--- config.mk ---
export PLATFORM = asap7
export DESIGN_NAME = ris_state_reporter
export DESIGN_NICKNAME = d
export VERILOG_FILES = /design/src/rtl/ris_pkg.sv /design/src/rtl/ris_gpio_inverse.sv /design/src/rtl/ris_state_reporter.sv
export SDC_FILE = /design/constraint.sdc
export NUM_CORES = 1
export LEC_CHECK = 0
export ABC_CLOCK_PERIOD_IN_PS = 540
export BUFFER_PORTS_ARGS = -buffer_cell BUFx2_ASAP7_75t_R
export CAP_MARGIN = 30
export CORE_ASPECT_RATIO = 0.7
export CORE_MARGIN = 1.2
export CORE_UTILIZATION = 29
export CORNER = BC
export DETAILED_ROUTE_END_ITERATION = 8
export PLACE_DENSITY = 0.47
export SLEW_MARGIN = 20
export SYNTH_ARGS = -nofsm -noshare
export SYNTH_HDL_FRONTEND = slang
export SYNTH_SLANG_ARGS = --single-unit
--- constraint.sdc ---
# times in ps, capacitances in fF
create_clock -name clk -period 540 [get_ports clk]
set_input_delay 54 -clock clk [delete_from_list [all_inputs] [get_ports clk]]
set_output_delay 54 -clock clk [all_outputs]
set_load 3 [all_outputs]
--- src/rtl/ris_pkg.sv ---
// Shared constants for the RIS element array: code widths, the state->GPIO drive table,
// the default frame header and the reporter FSM encoding.
package ris_pkg;

  localparam int unsigned STATE_W = 2;
  localparam int unsigned GPIO_W  = 2;
  localparam int unsigned N_CODES = 1 << STATE_W;

  // Entry s (bits [2s+1:2s]) is the GPIO pattern driven for RIS state code s.
  localparam logic [N_CODES*GPIO_W-1:0] STATE2GPIO = {2'b11, 2'b10, 2'b01, 2'b00};

  localparam logic [7:0] HDR_BYTE_DEFAULT = 8'hA5;

  typedef enum logic [1:0] {
    ST_IDLE = 2'd0,
    ST_HDR  = 2'd1,
    ST_DATA = 2'd2,
    ST_CSUM = 2'd3
  } ris_fsm_e;

  function automatic bit state2gpio_bijective();
    for (int a = 0; a < N_CODES; a++) begin
      for (int b = a + 1; b < N_CODES; b++) begin
        if (STATE2GPIO[a*GPIO_W +: GPIO_W] == STATE2GPIO[b*GPIO_W +: GPIO_W]) return 1'b0;
      end
    end
    return 1'b1;
  endfunction

endpackage

--- src/rtl/ris_gpio_inverse.sv ---
// Combinational inverse of the state->GPIO table: recovers the RIS state code that
// produces a given 2-bit GPIO drive pattern.
module ris_gpio_inverse
  import ris_pkg::*;
(
  input  logic [GPIO_W-1:0]  i_gpio,
  output logic [STATE_W-1:0] o_state
);

  always_comb begin
    o_state = '0;
    for (int s = 0; s < N_CODES; s++) begin
      if (STATE2GPIO[s*GPIO_W +: GPIO_W] == i_gpio) o_state = STATE_W'(s);
    end
  end

endmodule

--- src/rtl/ris_state_reporter.sv ---
// Snapshots the element GPIO lines, maps them back to state codes and streams a framed
// status report (header, packed codes, XOR checksum) over a valid/ready byte interface.
module ris_state_reporter
  import ris_pkg::*;
#(
  parameter int unsigned N_ELEM   = 16,
  parameter logic [7:0]  HDR_BYTE = HDR_BYTE_DEFAULT
) (
  input  logic                  clk,
  input  logic                  rst,
  input  logic                  start,
  input  logic [2*N_ELEM-1:0]   gpio_in,
  output logic [7:0]            tx_data,
  output logic                  tx_valid,
  input  logic                  tx_ready,
  output logic                  busy,
  output logic                  done
);

  localparam int unsigned N_BYTES = N_ELEM / 4;
  localparam int unsigned IDX_W   = (N_BYTES > 1) ? $clog2(N_BYTES) : 1;

  if ((N_ELEM % 4 != 0) || (N_ELEM < 4)) begin : g_bad_n_elem
    $error("ris_state_reporter: N_ELEM must be a multiple of 4 and at least 4");
  end
  if (!state2gpio_bijective()) begin : g_bad_table
    $error("ris_state_reporter: STATE2GPIO table is not bijective");
  end

  ris_fsm_e              r_state;
  logic [2*N_ELEM-1:0]   r_snap;
  logic [IDX_W-1:0]      r_idx;
  logic [7:0]            r_csum;
  logic [7:0]            r_tx_data;
  logic                  r_tx_valid;
  logic                  r_busy;
  logic                  r_done;

  logic [2*N_ELEM-1:0]   w_codes;
  logic [7:0]            w_cur_byte;
  logic [7:0]            w_nxt_byte;
  logic                  w_hs;
  logic                  w_last;

  for (genvar g = 0; g < N_ELEM; g++) begin : g_inv
    ris_gpio_inverse u_inv (
      .i_gpio  (r_snap[2*g +: 2]),
      .o_state (w_codes[2*g +: 2])
    );
  end

  // The byte after the current one is preloaded into tx_data so outputs stay registered.
  always_comb begin
    w_cur_byte = '0;
    w_nxt_byte = '0;
    for (int k = 0; k < N_BYTES; k++) begin
      if (k == int'(r_idx))     w_cur_byte = w_codes[8*k +: 8];
      if (k == int'(r_idx) + 1) w_nxt_byte = w_codes[8*k +: 8];
    end
  end

  assign w_hs   = r_tx_valid & tx_ready;
  assign w_last = (r_idx == IDX_W'(N_BYTES - 1));

  always_ff @(posedge clk) begin
    if (rst) begin
      r_state    <= ST_IDLE;
      r_snap     <= '0;
      r_idx      <= '0;
      r_csum     <= '0;
      r_tx_data  <= '0;
      r_tx_valid <= 1'b0;
      r_busy     <= 1'b0;
      r_done     <= 1'b0;
    end else begin
      r_done <= 1'b0;
      case (r_state)
        ST_IDLE: begin
          if (start) begin
            r_snap     <= gpio_in;
            r_idx      <= '0;
            r_csum     <= '0;
            r_tx_data  <= HDR_BYTE;
            r_tx_valid <= 1'b1;
            r_busy     <= 1'b1;
            r_state    <= ST_HDR;
          end
        end
        ST_HDR: begin
          if (w_hs) begin
            r_tx_data <= w_cur_byte;
            r_state   <= ST_DATA;
          end
        end
        ST_DATA: begin
          if (w_hs) begin
            r_csum <= r_csum ^ w_cur_byte;
            if (w_last) begin
              r_tx_data <= r_csum ^ w_cur_byte;
              r_state   <= ST_CSUM;
            end else begin
              r_idx     <= r_idx + 1'b1;
              r_tx_data <= w_nxt_byte;
            end
          end
        end
        ST_CSUM: begin
          if (w_hs) begin
            r_tx_valid <= 1'b0;
            r_busy     <= 1'b0;
            r_done     <= 1'b1;
            r_state    <= ST_IDLE;
          end
        end
        default: begin
          r_tx_valid <= 1'b0;
          r_busy     <= 1'b0;
          r_state    <= ST_IDLE;
        end
      endcase
    end
  end

  assign tx_data  = r_tx_data;
  assign tx_valid = r_tx_valid;
  assign busy     = r_busy;
  assign done     = r_done;

endmodule

==> results.py, run 1 <==
metrics = {
    "status": {
        "outcome": "finished, final reports clean",
    },
    "floorplan": {
        "start_util": 0.3016,
        "die_x_um": 16.77,
        "pin_count": 47,
        "die_y_um": 12.46,
        "coreArea_um2": 139.1,
        "dieArea_um2": 209.0,
        "rows": 36,
    },
    "cells_and_area": {
        "area_delta_synth_final_pct": 10.77,
        "insertedDiodeCount": 0,
        "num-nets-final": 392,
        "drive_above_1_share": 0.3922,
        "finish.utilization": 0.3341,
    },
    "timing": {
        "slew_headroom": 0.3714,
        "whs_ps": 26.94,
        "finalCriticalPeriod_ps": 248.1,
        "hold_violations": 0,
        "skew_ps": 3.232,
        "rsz0062_at_grt": "false",
        "finalSetupTns_ps": 0,
        "drv_slew": 0,
        "timing.final.ws_setup_ps": 291.9,
        "clock.fmax_mhz": 4031,
        "max_slew.worst_pin.slew_ps": 201.2,
        "fin_crit_sh": 0.4594,
        "finalSetupViolations": 0,
    },
    "placement": {
        "gp_congestion": 0.5657,
        "port_buffers": 46,
        "dpl.hpwl_um": 691.2,
        "pre_cts_ws_ps": 285.5,
    },
    "critical_path": {
        "end_kind": "register",
        "required_ps": 585,
        "path_class": "reg -> reg",
        "path_max_fanout": 24,
        "cp_data_arrival_time_ps": 293,
        "cp-start-kind": "register",
    },
    "global_routing": {
        "grt_overflow": 0,
        "grt_use_total": 0.05515,
        "grt_max_degree": 50,
        "grt_pass1_wl_um": 1448,
        "grt_pass1_vias": 2644,
    },
    "route": {
        "wl_m4_um": 88,
        "wl_um": 955,
        "top_layer": "M5",
        "vias": 3022,
        "wire_per_inst_um": 2.226,
        "wl_m3_um": 353,
        "drtPass1Iterations": 2,
        "drt_iter0_drc": 131,
        "routed_via_density": 7.044,
        "drtAntennaViolNets": 0,
        "wl_m2_um": 490,
        "post-route-drc-count": 0,
    },
    "clock_tree": {
        "cts_tree": "done",
        "cts_hold_buf": 0,
        "cts-root-buf": "BUFx4",
        "clock_sinks": 54,
        "post_cts.repair.setup_buffers": 0,
        "path_clk_slew_ps": 23,
        "insertion_delay_ps": 45,
        "cts-buffers-inserted": 5,
        "clockBufferDepth": 2,
        "cts-htree-levels": 2,
        "postCtsResizedCells": 0,
    },
    "yosys": {
        "ys_async_sr_fraction": 0,
        "syn_avg_cell_area_um2": 0.1287,
        "synth-seq-cells": 54,
        "synth_cells": 326,
        "syn_nets": 362,
        "synth_area_um2": 41.95,
        "ys_seq_area_frac": 0.3754,
        "ys.flop_type": "DFFHQNx1",
        "synthDistinctLibCells": 29,
        "yosysWarnings": 1,
    },
    "pwr": {
        "pwr_density_cell_nw_per_um2": 6973,
        "power.leakage_nw": 27.70,
        "peakVddDrop_mv": 1.511,
        "power_uw": 324.0,
    },
    "run": {
        "maxCapViolations": 0,
    },
    "min_path": {
        "hp-class": "in -> reg",
    },
}
[where the power goes]
group          internal, mW  leakage, nW  total (mW)  switching, mW
Combinational        0.0373         18.4      0.0725         0.0352
Clock                0.0282        0.516      0.0772         0.0489
Sequential            0.164         8.74       0.174        0.00996
Total                 0.230         27.7       0.324         0.0941
[cell usage after synthesis, drive strengths merged, types with 6 or more instances]
| cell type | count | area share |
|---|---|---|
| OR3 | 9 | 0.019 |
| AOI21 | 14 | 0.039 |
| XNOR2 | 6 | 0.023 |
| NAND2 | 55 | 0.11 |
| OA211 | 51 | 0.14 |
| OA21 | 8 | 0.019 |
| INV | 37 | 0.040 |
| DFFHQN | 54 | 0.38 |
| AND2 | 11 | 0.023 |
| NOR2 | 9 | 0.019 |
| AO21 | 10 | 0.021 |
| AO32 | 8 | 0.022 |
| BUF | 26 | 0.052 |
[worst max-delay path, cell delays in order, from the launching register on]
cell and delay (ps):
DFFHQNx1 89, INVx1 59, OA211x2 51, AOI21x1 12, AOI221x1 16, AND2x2 18
[layout make-up]
class                   instances  area [um2]
clock buffers                   7      0.6561
clock inverters                 1     0.07290
fillers                       700       92.63
inverters                      37       1.677
multi-input cells             209       22.37
flip-flops and latches         54       15.75
well taps                      72       2.100
repair buffers                 49       3.849
[flip-flops by register name, summed over array words and instances, names as in the netlist]
| register | flops |
|---|---|
| done | 1 |
| busy | 1 |
| r_snap | 32 |
| r_csum | 8 |
| r_state | 2 |
| r_idx | 2 |
| tx_data | 8 |
[per-layer routing]
layer / vias up / track usage
M7: - / 0
M6: 0 / 0
M5: 0 / 0.01146
M4: 26 / 0.02553
M3: 154 / 0.08014
M2: 1644 / 0.1548
M1: 1198 / -
[final timing paths]
| path | cells past startpoint | start | slack [ps] | end |
|---|---|---|---|---|
| setup / recovery | 5 | r_idx[0]$_SDFFE_PP0P_ | 292 | tx_data[0]$_SDFFE_PP0P_ |
| hold / removal | 2 | gpio_in[27] | 27 | r_snap[27]$_SDFFE_PP0P_ |
| setup reg to reg | 5 | r_idx[0]$_SDFFE_PP0P_ | 292 | tx_data[0]$_SDFFE_PP0P_ |
| hold reg to reg | 1 | tx_data[1]$_SDFFE_PP0P_ | 44 | tx_data[1]$_SDFFE_PP0P_ |
[cells in the final DEF, fill, tap and decap left out, drive strengths merged]
cell    synthesis  routed
AO22            2       2
DFFHQN         54      54
OR3             9       9
AOI21          14      14
NOR2            9       9
AO211           1       1
OA211          51      51
OAI21           1       1
AO32            8       8
AO221           2       2
AO21           10      10
OR2             2       2
NAND2          55      55
BUF            26      56
AND4            3       3
AND2           11      11
INV            37      38
OR5             4       4
OR4             1       1
AOI211          4       4
AND3            4       4
AOI221          4       4
OA21            8       8
XNOR2           6       6
[per-stage QoR]
stage / instances / cell area, um2
floorplan: 326 / 41.95
global placement: 420 / 45.42
detailed placement: 421 / 45.74
CTS: 429 / 46.47
global route: 429 / 46.47
finish: 429 / 46.47
[logic make-up after synthesis]
logic type | Yosys count | synth area share
AO/OA/AOI/OAI | 105 | 0.3010
XOR/XNOR | 6 | 0.02294
buffers and inverters | 63 | 0.09176
flip-flops | 54 | 0.3754
AND/OR/NAND/NOR | 98 | 0.2089
Note: power is estimated with default switching activity, not from simulation.
==> run 2, diff against run 1 <==
--- a/config.mk
+++ b/config.mk
@@ -5,7 +5,7 @@
 export SDC_FILE = /design/constraint.sdc
 export NUM_CORES = 1
 export LEC_CHECK = 0
-export ABC_CLOCK_PERIOD_IN_PS = 540
+export ABC_CLOCK_PERIOD_IN_PS = 230
 export BUFFER_PORTS_ARGS = -buffer_cell BUFx2_ASAP7_75t_R
 export CAP_MARGIN = 30
 export CORE_ASPECT_RATIO = 0.7
==> constraint.sdc (replaced) <==
# times in ps, capacitances in fF
create_clock -name clk -period 230 [get_ports clk]
set_input_delay 23 -clock clk [delete_from_list [all_inputs] [get_ports clk]]
set_output_delay 23 -clock clk [all_outputs]
set_load 3 [all_outputs]
==> run 2 against run 1 <==
Compared with the run above: highest routed layer unchanged; sequential share of layout area fell by 2.2 points; final area rose by 7.0%; sequential power rose by 130%; register-to-register slack got worse by 260 ps; non-clock buffer count rose by 39; setup slack got worse by 260 ps; hold slack got worse by 25 ps; critical path type unchanged.
==> results.py, run 2 (synthesized netlist as in run 1, its figures left out) <==
metrics = {
    "status": {
        "outcome": "finished, final reports clean",
    },
    "placement": {
        "placed_cell_area_um2": 46.12,
        "dp.cells": 428,
        "gp_congestion": 0.5521,
        "dpl.hpwl_um": 700.9,
        "pre_cts_ws_ps": 34.10,
        "port_buffers": 46,
    },
    "timing": {
        "drv_slew": 0,
        "rsz0062_at_grt": "false",
        "slew_headroom": 0.6861,
        "hold_violations": 0,
        "finalSetupTns_ps": 0,
        "max_slew.worst_pin.slew_ps": 100.4,
        "skew_ps": 3.226,
        "finalSetupViolations": 0,
        "whs_ps": 2.113,
        "clock.fmax_mhz": 5048,
        "finalCriticalPeriod_ps": 198.1,
        "fin_crit_sh": 0.8612,
        "timing.final.ws_setup_ps": 31.92,
    },
    "critical_path": {
        "cp-start-kind": "register",
        "path_cells": "INVx4, OR3x2, BUFx3, NAND2x1, OA211x2",
        "path_class": "reg -> reg",
        "path_max_fanout": 40,
        "end_kind": "register",
        "required_ps": 268,
        "cp_data_arrival_time_ps": 236,
        "cpMaxStageDelayCell": "DFFHQNx1",
        "cpPeakStageDelay_ps": 49,
    },
    "cells_and_area": {
        "fin_area_um2": 49.73,
        "ff_latch_area_um2": 15.75,
        "stdcell_count": 468,
        "n_fill_cell": 697,
        "multi_input_area_um2": 22.37,
        "insertedDiodeCount": 0,
        "largest_reg_flops": 32,
        "num-nets-final": 431,
        "finish.utilization": 0.3575,
        "drive_above_1_share": 0.4520,
        "final_common_cell": "BUFx2",
        "top_register": "r_snap",
        "layout_common_cells": "BUFx2 (78), NAND2x1 (55), DFFHQNx1 (54), OA211x2 (51), INVx1 (35)",
        "area_delta_synth_final_pct": 18.56,
    },
    "floorplan": {
        "die_y_um": 12.46,
        "coreArea_um2": 139.1,
        "start_util": 0.3016,
        "rows": 36,
        "dieArea_um2": 209.0,
        "die_x_um": 16.77,
        "pin_count": 47,
    },
    "global_routing": {
        "grt_use_total": 0.05753,
        "grt_max_degree": 44,
        "grt_pass1_vias": 2816,
        "grt_pass1_wl_um": 1513,
        "grt_overflow": 0,
    },
    "pwr": {
        "netSwitchingFraction": 0.2733,
        "sequentialPowerShare": 0.475,
        "peakVddDrop_mv": 4.411,
        "power.leakage_nw": 30.25,
        "power_uw": 859.3,
        "switching_power_uw": 234.8,
        "combPwrFrac": 0.211,
        "pwr-share-clk": 0.314,
        "power.internal_uw": 624.5,
        "pwr_density_cell_nw_per_um2": 17280,
    },
    "clock_tree": {
        "cts-root-buf": "BUFx4",
        "cts-buffers-inserted": 5,
        "cts-htree-levels": 2,
        "clock_sinks": 54,
        "cts_tree": "done",
        "path_clk_slew_ps": 23,
        "postCtsResizedCells": 0,
        "clockBufferDepth": 2,
        "insertion_delay_ps": 46,
    },
    "route": {
        "wire_per_inst_um": 2.053,
        "vias": 3167,
        "post-route-drc-count": 0,
        "routed_via_density": 6.767,
        "drtPass1Iterations": 3,
        "wl_um": 961,
        "drt_iter0_drc": 95,
        "drtAntennaViolNets": 0,
    },
    "min_path": {
        "hp-class": "in -> reg",
    },
    "run": {
        "maxCapViolations": 0,
    },
}
run 2: cell types whose count changed in the layout (fill, tap and decap cells not counted):
cell and change:
BUFx16f -1, INVx5 +1, BUFx2 +30, BUFx24 +1, INVx3 -1, BUFx3 +8, BUFx12 +1
run 2: what timing repair did:
| action | in CTS | in global routing |
|---|---|---|
| hold endpoints to repair | 32 | 0 |
| hold buffers | 32 | 0 |
| setup buffers | 0 | 0 |
run 2: critical path: cells and delay by family, from the launching register on:
family / cells / cell delay [ps]
flops: 1 / 49
simple gates: 2 / 53
buf+inv: 2 / 49
compound gates: 1 / 22
run 2: layer usage:
layer,GRT usage,vias to the layer above,wire length (um)
M5,0.01387,0,23
M4,0.02013,26,60
M2,0.1649,1756,515
M3,0.08446,109,361
M6,0,0,0
M7,0,-,0
M1,-,1276,-
run 2: worst paths after layout:
check	start	to	slack, ps	depth (start not counted)
min reg2reg	tx_data[1]$_SDFFE_PP0P_	tx_data[1]$_SDFFE_PP0P_	44	1
max reg2reg	r_state[1]$_SDFFE_PP0P_	r_snap[10]$_SDFFE_PP0P_	32	5
max	r_state[1]$_SDFFE_PP0P_	r_snap[10]$_SDFFE_PP0P_	32	5
min	rst	r_csum[7]$_SDFFE_PP0P_	2	2
run 2: layout make-up:
type,instances,share of cell area
multi-input combinational,209,0.4497
sequential,54,0.3166
inverter,37,0.03371
clock buffer,7,0.02375
clock inverter,1,0.002052
timing repair buffer,88,0.1319
tap,72,0.04222
run 2: power groups by stage:
stage               logic [mW]  clock network (mW)  registers, mW
floorplan                0.139                   0          0.419
finish                   0.181               0.270          0.408
CTS                      0.182               0.274          0.408
global route             0.192               0.284          0.410
detailed placement       0.169                   0          0.422
global placement         0.169                   0          0.422
